## config.mk

```make
export PLATFORM = ihp-sg13g2
export DESIGN_NAME = mul_bus_master_flat
export DESIGN_NICKNAME = d
export VERILOG_FILES = /design/src/rtl/mul_bus_master_if.sv /design/src/rtl/mul_bus_master.sv /design/src/flat_wrapper.sv
export SDC_FILE = /design/constraint.sdc
export NUM_CORES = 1
export LEC_CHECK = 0
export ABC_AREA = 1
export BUFFER_PORTS_ARGS = -buffer_cell sg13g2_buf_4
export CAP_MARGIN = 25
export CELL_PAD_IN_SITES_DETAIL_PLACEMENT = 1
export CELL_PAD_IN_SITES_GLOBAL_PLACEMENT = 2
export CORE_ASPECT_RATIO = 1.75
export CORE_MARGIN = 35
export CORE_UTILIZATION = 32
export CTS_CLUSTER_DIAMETER = 80
export DETAILED_ROUTE_END_ITERATION = 8
export GPL_ROUTABILITY_DRIVEN = 0
export PLACE_DENSITY_LB_ADDON = 0.05
export RECOVER_POWER = 25
export SETUP_SLACK_MARGIN = 0.1
export SLEW_MARGIN = 20
export SYNTH_ARGS = -nofsm -noshare
export SYNTH_HDL_FRONTEND = slang
export SYNTH_SLANG_ARGS = --single-unit
```

## constraint.sdc

```tcl
create_clock -name clk -period 1.54 [get_ports clk]
set_input_delay 0.154 -clock clk [delete_from_list [all_inputs] [get_ports clk]]
set_output_delay 0.154 -clock clk [all_outputs]
set_load 0.01 [all_outputs]
```

## src/rtl/mul_bus_master_if.sv

```systemverilog
// Request/grant bus between mul_bus_master and the memory-mapped multiplier slave.
interface mul_bus_master_if;
    logic        M_req;
    logic        M_grant;
    logic        M_sel;
    logic        M_wr;
    logic [7:0]  M_address;
    logic [31:0] M_dout;
    logic [31:0] M_din;

    modport master (
        output M_req, M_sel, M_wr, M_address, M_dout,
        input  M_grant, M_din
    );

    modport slave (
        input  M_req, M_sel, M_wr, M_address, M_dout,
        output M_grant, M_din
    );
endinterface

```

## src/rtl/mul_bus_master.sv

```systemverilog
// Drives a memory-mapped 64x64 multiplier: write operands, start, wait, read product, clear.
// Build macro MUL_MASTER_IRQ_EN: wait for m_interrupt instead of polling the status register.
module mul_bus_master (
    input  logic             clk,
    input  logic             reset_n,
    input  logic             cmd_valid,
    output logic             cmd_ready,
    input  logic [63:0]      cmd_a,
    input  logic [63:0]      cmd_b,
    output logic             rsp_valid,
    output logic [127:0]     rsp_result,
    output logic             rsp_err,
    mul_bus_master_if.master bus,
    input  logic             m_interrupt
);

    localparam logic [3:0] S_IDLE  = 4'd0;
    localparam logic [3:0] S_REQ   = 4'd1;
    localparam logic [3:0] S_IE    = 4'd2;
    localparam logic [3:0] S_OP0   = 4'd3;
    localparam logic [3:0] S_OP1   = 4'd4;
    localparam logic [3:0] S_OP2   = 4'd5;
    localparam logic [3:0] S_OP3   = 4'd6;
    localparam logic [3:0] S_START = 4'd7;
    localparam logic [3:0] S_WAIT  = 4'd8;
    localparam logic [3:0] S_RD0   = 4'd9;
    localparam logic [3:0] S_RD1   = 4'd10;
    localparam logic [3:0] S_RD2   = 4'd11;
    localparam logic [3:0] S_RD3   = 4'd12;
    localparam logic [3:0] S_CLR1  = 4'd13;
    localparam logic [3:0] S_STOP  = 4'd14;
    localparam logic [3:0] S_CLR0  = 4'd15;

`ifdef MUL_MASTER_IRQ_EN
    localparam logic IRQ_VAL = 1'b1;
`else
    localparam logic IRQ_VAL = 1'b0;
    logic irq_unused;
    assign irq_unused = m_interrupt;
`endif

    logic [3:0]  state;
    logic [63:0] op_a;
    logic [63:0] op_b;
    logic [15:0] tmo;
    logic [15:0] tmo_next;
    logic        rd_cnt;
    logic        acc_active;
    logic        acc_wr;
    logic [7:0]  acc_addr;
    logic [31:0] acc_data;
    logic        rd_done;
    logic        acc_done;

    // Access currently owed by each state; it is held on the bus while grant is low.
    always_comb begin
        acc_active = 1'b0;
        acc_wr     = 1'b0;
        acc_addr   = '0;
        acc_data   = '0;
        case (state)
            S_IE:    begin acc_active = 1'b1; acc_wr = 1'b1; acc_addr = 8'h08; acc_data = {31'd0, IRQ_VAL}; end
            S_OP0:   begin acc_active = 1'b1; acc_wr = 1'b1; acc_addr = 8'h00; acc_data = op_a[31:0];  end
            S_OP1:   begin acc_active = 1'b1; acc_wr = 1'b1; acc_addr = 8'h01; acc_data = op_a[63:32]; end
            S_OP2:   begin acc_active = 1'b1; acc_wr = 1'b1; acc_addr = 8'h02; acc_data = op_b[31:0];  end
            S_OP3:   begin acc_active = 1'b1; acc_wr = 1'b1; acc_addr = 8'h03; acc_data = op_b[63:32]; end
            S_START: begin acc_active = 1'b1; acc_wr = 1'b1; acc_addr = 8'h0A; acc_data = 32'd1; end
`ifdef MUL_MASTER_IRQ_EN
            S_WAIT:  ;
`else
            S_WAIT:  begin acc_active = 1'b1; acc_addr = 8'h09; end
`endif
            S_RD0:   begin acc_active = 1'b1; acc_addr = 8'h04; end
            S_RD1:   begin acc_active = 1'b1; acc_addr = 8'h05; end
            S_RD2:   begin acc_active = 1'b1; acc_addr = 8'h06; end
            S_RD3:   begin acc_active = 1'b1; acc_addr = 8'h07; end
            S_CLR1:  begin acc_active = 1'b1; acc_wr = 1'b1; acc_addr = 8'h0B; acc_data = 32'd1; end
            S_STOP:  begin acc_active = 1'b1; acc_wr = 1'b1; acc_addr = 8'h0A; end
            S_CLR0:  begin acc_active = 1'b1; acc_wr = 1'b1; acc_addr = 8'h0B; end
            default: ;
        endcase
    end

    assign rd_done  = acc_active && !acc_wr && bus.M_grant && rd_cnt;
    assign acc_done = (acc_active && acc_wr && bus.M_grant) || rd_done;
    assign tmo_next = tmo + 16'd1;

    assign cmd_ready     = reset_n && (state == S_IDLE) && !rsp_valid;
    assign bus.M_req     = (state != S_IDLE);
    assign bus.M_sel     = acc_active && bus.M_grant;
    assign bus.M_wr      = acc_active && acc_wr;
    assign bus.M_address = acc_addr;
    assign bus.M_dout    = acc_data;

    always_ff @(posedge clk or negedge reset_n) begin
        if (!reset_n) begin
            state      <= S_IDLE;
            op_a       <= '0;
            op_b       <= '0;
            tmo        <= '0;
            rd_cnt     <= 1'b0;
            rsp_valid  <= 1'b0;
            rsp_result <= '0;
            rsp_err    <= 1'b0;
        end else begin
            rsp_valid <= 1'b0;
            // A read needs two consecutive granted cycles; a grant gap restarts the count.
            rd_cnt    <= acc_active && !acc_wr && bus.M_grant && !rd_cnt;

            if (rd_done) begin
                case (state)
                    S_RD0:   rsp_result[31:0]   <= bus.M_din;
                    S_RD1:   rsp_result[63:32]  <= bus.M_din;
                    S_RD2:   rsp_result[95:64]  <= bus.M_din;
                    S_RD3:   rsp_result[127:96] <= bus.M_din;
                    default: ;
                endcase
            end

            case (state)
                S_IDLE: begin
                    if (cmd_valid && cmd_ready) begin
                        op_a       <= cmd_a;
                        op_b       <= cmd_b;
                        tmo        <= '0;
                        rsp_err    <= 1'b0;
                        rsp_result <= '0;
                        state      <= S_REQ;
                    end
                end
                S_REQ: begin
                    if (bus.M_grant) state <= S_IE;
                end
                S_WAIT: begin
                    tmo <= tmo_next;
                    if (tmo_next == 16'hFFFF) begin
                        rsp_err <= 1'b1;
                        state   <= S_CLR1;
                    end
`ifdef MUL_MASTER_IRQ_EN
                    else if (m_interrupt) state <= S_RD0;
`else
                    else if (rd_done && bus.M_din[1:0] == 2'b01) state <= S_RD0;
`endif
                end
                S_CLR0: begin
                    if (acc_done) begin
                        state     <= S_IDLE;
                        rsp_valid <= 1'b1;
                    end
                end
                default: begin
                    if (acc_done) state <= state + 4'd1;
                end
            endcase
        end
    end

endmodule

```

## src/flat_wrapper.sv

```systemverilog
// flat-port wrapper written by rule: the top's interface ports become plain ports
module mul_bus_master_flat 
  (clk, reset_n, cmd_valid, cmd_ready, cmd_a, cmd_b, rsp_valid, rsp_result, rsp_err, m_interrupt, bus_M_req, bus_M_sel, bus_M_wr, bus_M_address, bus_M_dout, bus_M_grant, bus_M_din);
  mul_bus_master_if bus_i ();
  input  logic clk;
  input  logic reset_n;
  input  logic cmd_valid;
  output logic cmd_ready;
  input  logic [63:0] cmd_a;
  input  logic [63:0] cmd_b;
  output logic rsp_valid;
  output logic [127:0] rsp_result;
  output logic rsp_err;
  input  logic m_interrupt;
  output wire logic [$bits(bus_i.M_req)-1:0] bus_M_req;
  output wire logic [$bits(bus_i.M_sel)-1:0] bus_M_sel;
  output wire logic [$bits(bus_i.M_wr)-1:0] bus_M_wr;
  output wire logic [$bits(bus_i.M_address)-1:0] bus_M_address;
  output wire logic [$bits(bus_i.M_dout)-1:0] bus_M_dout;
  input wire logic [$bits(bus_i.M_grant)-1:0] bus_M_grant;
  input wire logic [$bits(bus_i.M_din)-1:0] bus_M_din;
  assign bus_M_req = bus_i.M_req;
  assign bus_M_sel = bus_i.M_sel;
  assign bus_M_wr = bus_i.M_wr;
  assign bus_M_address = bus_i.M_address;
  assign bus_M_dout = bus_i.M_dout;
  assign bus_i.M_grant = bus_M_grant;
  assign bus_i.M_din = bus_M_din;
  mul_bus_master u_core (.clk(clk), .reset_n(reset_n), .cmd_valid(cmd_valid), .cmd_ready(cmd_ready), .cmd_a(cmd_a), .cmd_b(cmd_b), .rsp_valid(rsp_valid), .rsp_result(rsp_result), .rsp_err(rsp_err), .bus(bus_i), .m_interrupt(m_interrupt));
endmodule
```

==> results of run 1 <==
-- how the worst min path moves through the flow --
| stage | slack (ns) | start | to | cells past startpoint |
|---|---|---|---|---|
| 2_1_floorplan | 0.23 | u_core.rd_cnt | u_core.rd_cnt | 1 |
| 3_3_place_gp | 0.24 | u_core.rd_cnt | u_core.rd_cnt | 1 |
| 3_5_place_dp | 0.24 | u_core.rd_cnt | u_core.rd_cnt | 1 |
| 4_1_cts | 0.02 | cmd_b[58] | u_core.op_b[58] | 2 |
| 5_1_grt | 0.01 | cmd_a[10] | u_core.op_a[10] | 2 |
| 6_report | 0.07 | cmd_b[32] | u_core.op_b[32] | 2 |
-- power by group --
group	total [uW]	switching [uW]	internal (uW)
Sequential	15300	1100	14200
Clock	6910	2280	4630
Combinational	8490	3620	4860
Total	30700	7000	23700
-- logic make-up (layout without fill, tap and decap cells) --
logic type      after synthesis  count (layout)
flops                       279             279
other cells                   1               4
mux                         128             128
buf+inv                     249             835
simple gates                131             131
compound gates              353             353
xor+xnor                      4               4
-- cells in the final DEF, fill, tap and decap left out, types with 29 or more instances in the layout --
master,netlist,layout
buf_16,0,92
mux2_1,128,128
buf_8,0,68
nand2_1,58,36
o21ai_1,144,144
buf_1,45,162
a22oi_1,67,67
buf_4,2,320
inv_1,167,156
nand2_2,7,29
dfrbpq_1,279,272
a21oi_1,142,138
-- routing by layer --
layer	wire [um]	share of wire
Metal2	30110	0.46
Metal3	34560	0.53
Metal4	182	0.0028
Metal5	0	0
-- metrics by stage --
stage          setup slack [ns]  power [uW]
3_3_place_gp           0.001739       22780
6_report               -0.03224       30690
5_1_grt                 -0.1966       32150
4_1_cts                 0.01771       30410
3_5_place_dp           -0.05951       22910
2_1_floorplan           0.09094       18290
-- area by class of cell --
type / count / area share
tie: 4 / 0.0008678
clock buffer: 49 / 0.06644
sequential: 279 / 0.4089
timing repair buffer: 617 / 0.2867
clock inverter: 1 / 0.0001627
inverter: 168 / 0.02847
multi-input combinational: 616 / 0.2084
-- timing repair --
action / CTS / global route
resized for setup: 103 / 195
pin swaps: 24 / 79
endpoints found under the setup margin: 274 / 199
setup buffers: 28 / 31
-- state kept, by name (all words and copies together) (netlist names) --
signal,flops
u_core.op_a,64
u_core.rd_cnt,1
u_core.rsp_valid,1
u_core.tmo,16
u_core.rsp_result,128
u_core.rsp_err,1
u_core.op_b,64
u_core.state,4
==> metrics, run 1 <==
ranking of synthesized cells by area=dfrbpq_1, mux2_1, o21ai_1, a21oi_1, inv_1; IO buf count=333; period utilisation layout=1.021; Worst IR Drop VDD=between 10 and 15 mV; grt total ovfl=0; Hold Worst Slack=0.07198 ns; GR peak layer=Metal2; WS Path Type=register to register; count leader, synth=dfrbpq_1; Core Rows=91; Reg2Reg Depth=13; min Tclk post-route=1.572 ns; clk_skew=about 0.01 ns; Yosys Warn Count=1; clk buf depth=3; initial DRC count=285; DRC Markers=0; area of the multi-input gates=6971 sq um; CTS buffer count=44; Reg clk slew, reported paths=0.03 ns; core area=68,190 sq um; Worst setup SP type=register; grt Metal2 use=0.1526; Worst path max stage delay=roughly 0.19 ns; CTS root buffer=buf_16; Worst path depth=13; xor and xnor area share after synthesis=0.002633; layout overhead on the synthesized area=51.68%; CP Capture Type=register; Fill cells=4,313; Net count, final=1,895; reg2reg end=u_core.state[3]; Top Family by Delay on Critical Path=simple AND/OR/NAND/NOR gates; Most used DFF post-synth=dfrbpq_1; Hold Path Class=primary input to register; GRT Util Overall=0.07382; WL/cell=37.40 um; DP Cell Count=1,625; GR Util Metal4=0; Well Taps=0; syn_area_per_cell=19.26 sq um; first-pass iteration count of the detailed router=4; failing checks=negative setup slack; setup violators final=4; Data required, critical path=1.70 ns; clk sink count=279; Final Non-Filler Cells=1,734; outcome=complete, but fails checks; Pwr per Cell Area=917.5 nW/um^2; Slew Limit Fails=0; Yosys reg bits=279; vias in the first global route=11.31k; multiplexer area fraction after synthesis=0.1053; RSZ-0062 raised after global routing=true; Metal3 Usage GRT=0.1428; Worst setup endpoint=u_core.state[3]; Worst Max-Slew Pin Slew=0.2678 ns; max-fanout violation count=0; worst path buffer plus inverter count=4; pin count of the biggest net entering global routing=9; Max Freq=0.6360 GHz; drt via density=5.806; total number of vias=10.07k; CP Max Fanout=4; sequential share of the synthesized area=0.6198; Commonest cells post-synth=dfrbpq_1, inv_1, o21ai_1, a21oi_1, mux2_1; IO Count=339; Initial Util=0.3234; fin area=33,450 sq um; Util after Layout=0.4906; setup_tns=-0.1106 ns; slowest CP cell=dfrbpq_2; Distinct cells, synth=26; static leakage=2.370 uW; Crit Reg-Reg Startpoint=u_core.tmo[1]; Synth top area share=0.6198; Die Wd=about 270 um; initial antenna violation count=0; Mapped Cells=roughly 1.1k; Die H=between 400 and 500 um; hpwl dp=52.45 mm; Rel. slew slack=0.8932; Synth Cell Area=22,060 sq um; DRT Wirelength=64.85 mm; Hold-fix buffers, CTS=0; die area=112,000 sq um; Storage cell area=13,680 sq um; Antenna Nets Post-Route=0; area leader, netlist=dfrbpq_1; Worst Path Arrival=between 1.5 and 2 ns; first-pass GRT wire length=about 90 mm; CTS tree=built; simple-gate share of the synthesized area=0.04969; worst skew pair latency=0.27 ns; H-tree depth=3; max_cap viols=0; post-layout worst setup margin=-0.03224 ns; endpoints failing hold=0; ANT cells=0; Compound-Gate Fraction of Synth Area=0.1506; Placement Cell Area=~28,000 sq um; share of layout cells above drive strength 1=0.3356; reg2reg setup slack=-0.03 ns; cells along the critical path=buf_1, buf_1, buf_1, inv_1, nor4_1, nand3_1, nor4_2, nor2b_2, nand2_2, nand2_2, nand2_2, nand2_1, nand2_1; main combinational cell family by area after synthesis=compound AO/OA/AOI/OAI gates; Critical path origin=u_core.tmo[1]
No activity file was read; power rests on OpenSTA's default activity.
==> inputs of run 2 (changes only) <==
CORE_UTILIZATION = 36   (was 32)
PLACE_DENSITY = 0.79   (was default)
PLACE_DENSITY_LB_ADDON = default   (was 0.05)
clock period = 1.7 ns   (was 1.54 ns; I/O delays follow)
==> run 2 against run 1 <==
Effect of this change: the flow now finishes without violations; first-iteration DRC count grew 46%; critical path type unchanged; core utilization up 1.9 points; combinational power decreased by 22%; register-to-register slack improved by 0.16 ns; fmax rose by 0.16%; largest cell class unchanged.
==> metrics, run 2 (same netlist as run 1, synthesis figures left out) <==
max FFs per register=128; min-delay src=cmd_b[23]; NetSw=6096 uW; drt via density=5.865; Reg clk slew, reported paths=0.02 ns; Clock power frac=0.232; die area=between 100,000 and 150,000 sq um; Largest Register=u_core.rsp_result; pin count of the biggest net entering global routing=9; Data required, critical path=1.85 ns; hpwl dp=51.46 mm; grt total ovfl=0; Worst Path Arrival=1.72 ns; Well Taps=0; commonest non-fill, non-tap cell in the layout=buf_4; first-pass GRT wire length=roughly 90 mm; H-tree depth=3; CTS root buffer=buf_16; static leakage=1.963 uW; Max Freq=approximately 0.64 GHz; CP Max Fanout=4; Storage cell area=13,680 sq um; Die Wd=257.1 um; largest registers=u_core.rsp_result x128, u_core.op_a x64, u_core.op_b x64; setup violators final=0; Min-Delay Endpoint=u_core.op_b[23]; combinational power share=0.249; clk buf depth=3; switching share of power=0.2281; Pwr per Cell Area=873.8 nW/um^2; initial antenna violation count=0; Antenna Nets Post-Route=0; Reg2Reg Depth=15; worst skew pair latency=0.27 ns; WS Path Type=register to register; Final Non-Filler Cells=1,671; CTS buffer count=44; reg2reg setup slack=between 0.1 and 0.15 ns; Worst setup SP type=register; DRT Metal2 WL=29.75 mm; Worst Max-Slew Pin Slew=0.2483 ns; first-pass iteration count of the detailed router=4; reg2reg end=u_core.state[0]; share of layout cells above drive strength 1=0.2890; area of the multi-input gates=6875 sq um; Net count, final=about 1.8k; max-fanout violation count=0; Worst IR Drop VDD=11.87 mV; period utilisation layout=0.9234; CP Capture Type=register; Placement Cell Area=28,020 sq um; DRT Wirelength=~63 mm; clk sink count=279; CTS tree=built; total power=about 27,000 uW; ANT cells=0; initial DRC count=417; IO Count=around 340; clk_skew=0.007372 ns; Core Rows=85; WHS Path Cells=2; Crit Reg-Reg Startpoint=u_core.tmo[1]; DP Cell Count=1,597; Rel. slew slack=0.9010; Slew Limit Fails=0; fin area=between 30,000 and 40,000 sq um; most frequent cells in the layout=buf_4, dfrbpq_1, buf_1, inv_1, o21ai_1; layout overhead on the synthesized area=38.65%; DRC Markers=0; GRT Util Overall=0.07916; min Tclk post-route=1.570 ns; Fill cells=3,803; setup_tns=0 ns; endpoints failing hold=0; WL/cell=between 30 and 40 um; vias in the first global route=11.01k; outcome=finished, final reports clean; IO buf count=333; Metal4 Wirelength=roughly 330 um; Hold Path Class=primary input to register; max_cap viols=0; wire length on Metal3=32.86 mm; total number of vias=approximately 9.8k; Util after Layout=0.5097; Die H=397.4 um; RSZ-0062 raised after global routing=true; Initial Util=0.3676; core area=59,990 sq um; sequential share of power=0.519; internal power component=20,620 uW
==> run 2: cell types whose count changed in the layout (fill, tap and decap cells not counted), sizes merged <==
cell,change
buf,-63
==> run 2: critical path, cell delays in order (launching register included) <==
cell      delay, ns
dfrbpq_2       0.19
nand2_2        0.06
nor2_2         0.06
nand3_1        0.11
nor3_2         0.15
nand4_1        0.12
buf_4          0.11
nor2_2         0.06
nand3_1        0.13
nand2_2        0.06
nand2_2        0.07
nand2_2        0.05
nand2_2        0.09
nand2_2        0.09
nand2_1        0.06
nand2_1        0.04
==> run 2: power groups by stage <==
| stage | logic, uW | clock network, uW | registers, uW |
|---|---|---|---|
| detailed placement | 6680 | 0 | 13900 |
| global route | 7370 | 6520 | 14100 |
| global placement | 6560 | 0 | 13900 |
| finish | 6650 | 6210 | 13900 |
| floorplan | 2710 | 0 | 13900 |
| CTS | 6790 | 6280 | 13900 |
==> run 2: repair_timing <==
action | CTS | global route
setup buffers | 1 | 23
hold buffers | 0 | 0
endpoints found under the setup margin | 95 | 270
cloned | 0 | 0
pin swaps | 3 | 17
gates resized for setup | 32 | 64
==> run 2: worst max-delay path by stage <==
stage | cells after the start | endpoint | slack, ns | startpoint
after floorplan | 15 | u_core.state[2] | 0.25 | u_core.tmo[1]
after global placement | 13 | u_core.rsp_result[63] | 0.09 | u_core.state[1]
after detailed placement | 13 | u_core.rsp_result[101] | 0.03 | u_core.state[1]
after CTS | 9 | bus_M_dout[9] | 0.10 | u_core.state[3]
after global routing | 15 | u_core.state[0] | -0.01 | u_core.tmo[3]
final | 15 | u_core.state[0] | 0.13 | u_core.tmo[1]
==> run 2: per-stage QoR <==
| step | hold WS (ns) | setup WS (ns) |
|---|---|---|
| finish | 0.09173 | 0.1303 |
| detailed placement | 0.2427 | 0.03107 |
| floorplan | 0.2274 | 0.2477 |
| global route | 0.02930 | -0.01183 |
| CTS | 0.04571 | 0.1020 |
| global placement | 0.2394 | 0.08613 |
==> run 2: per-layer routing <==
metal / track usage / part of all wire
Metal2: 0.1731 / 0.47
Metal3: 0.1453 / 0.52
Metal4: 0 / 0.0053
Metal5: 0 / 0.00019
==> run 2: final cells by class <==
| class | count | share of cell area |
|---|---|---|
| Tie cell | 4 | 0.0009493 |
| Multi-Input combinational cell | 616 | 0.2248 |
| Clock buffer | 49 | 0.07268 |
| Sequential cell | 279 | 0.4474 |
| Inverter | 168 | 0.03038 |
| Clock inverter | 1 | 0.0001780 |
| Timing Repair Buffer | 554 | 0.2236 |
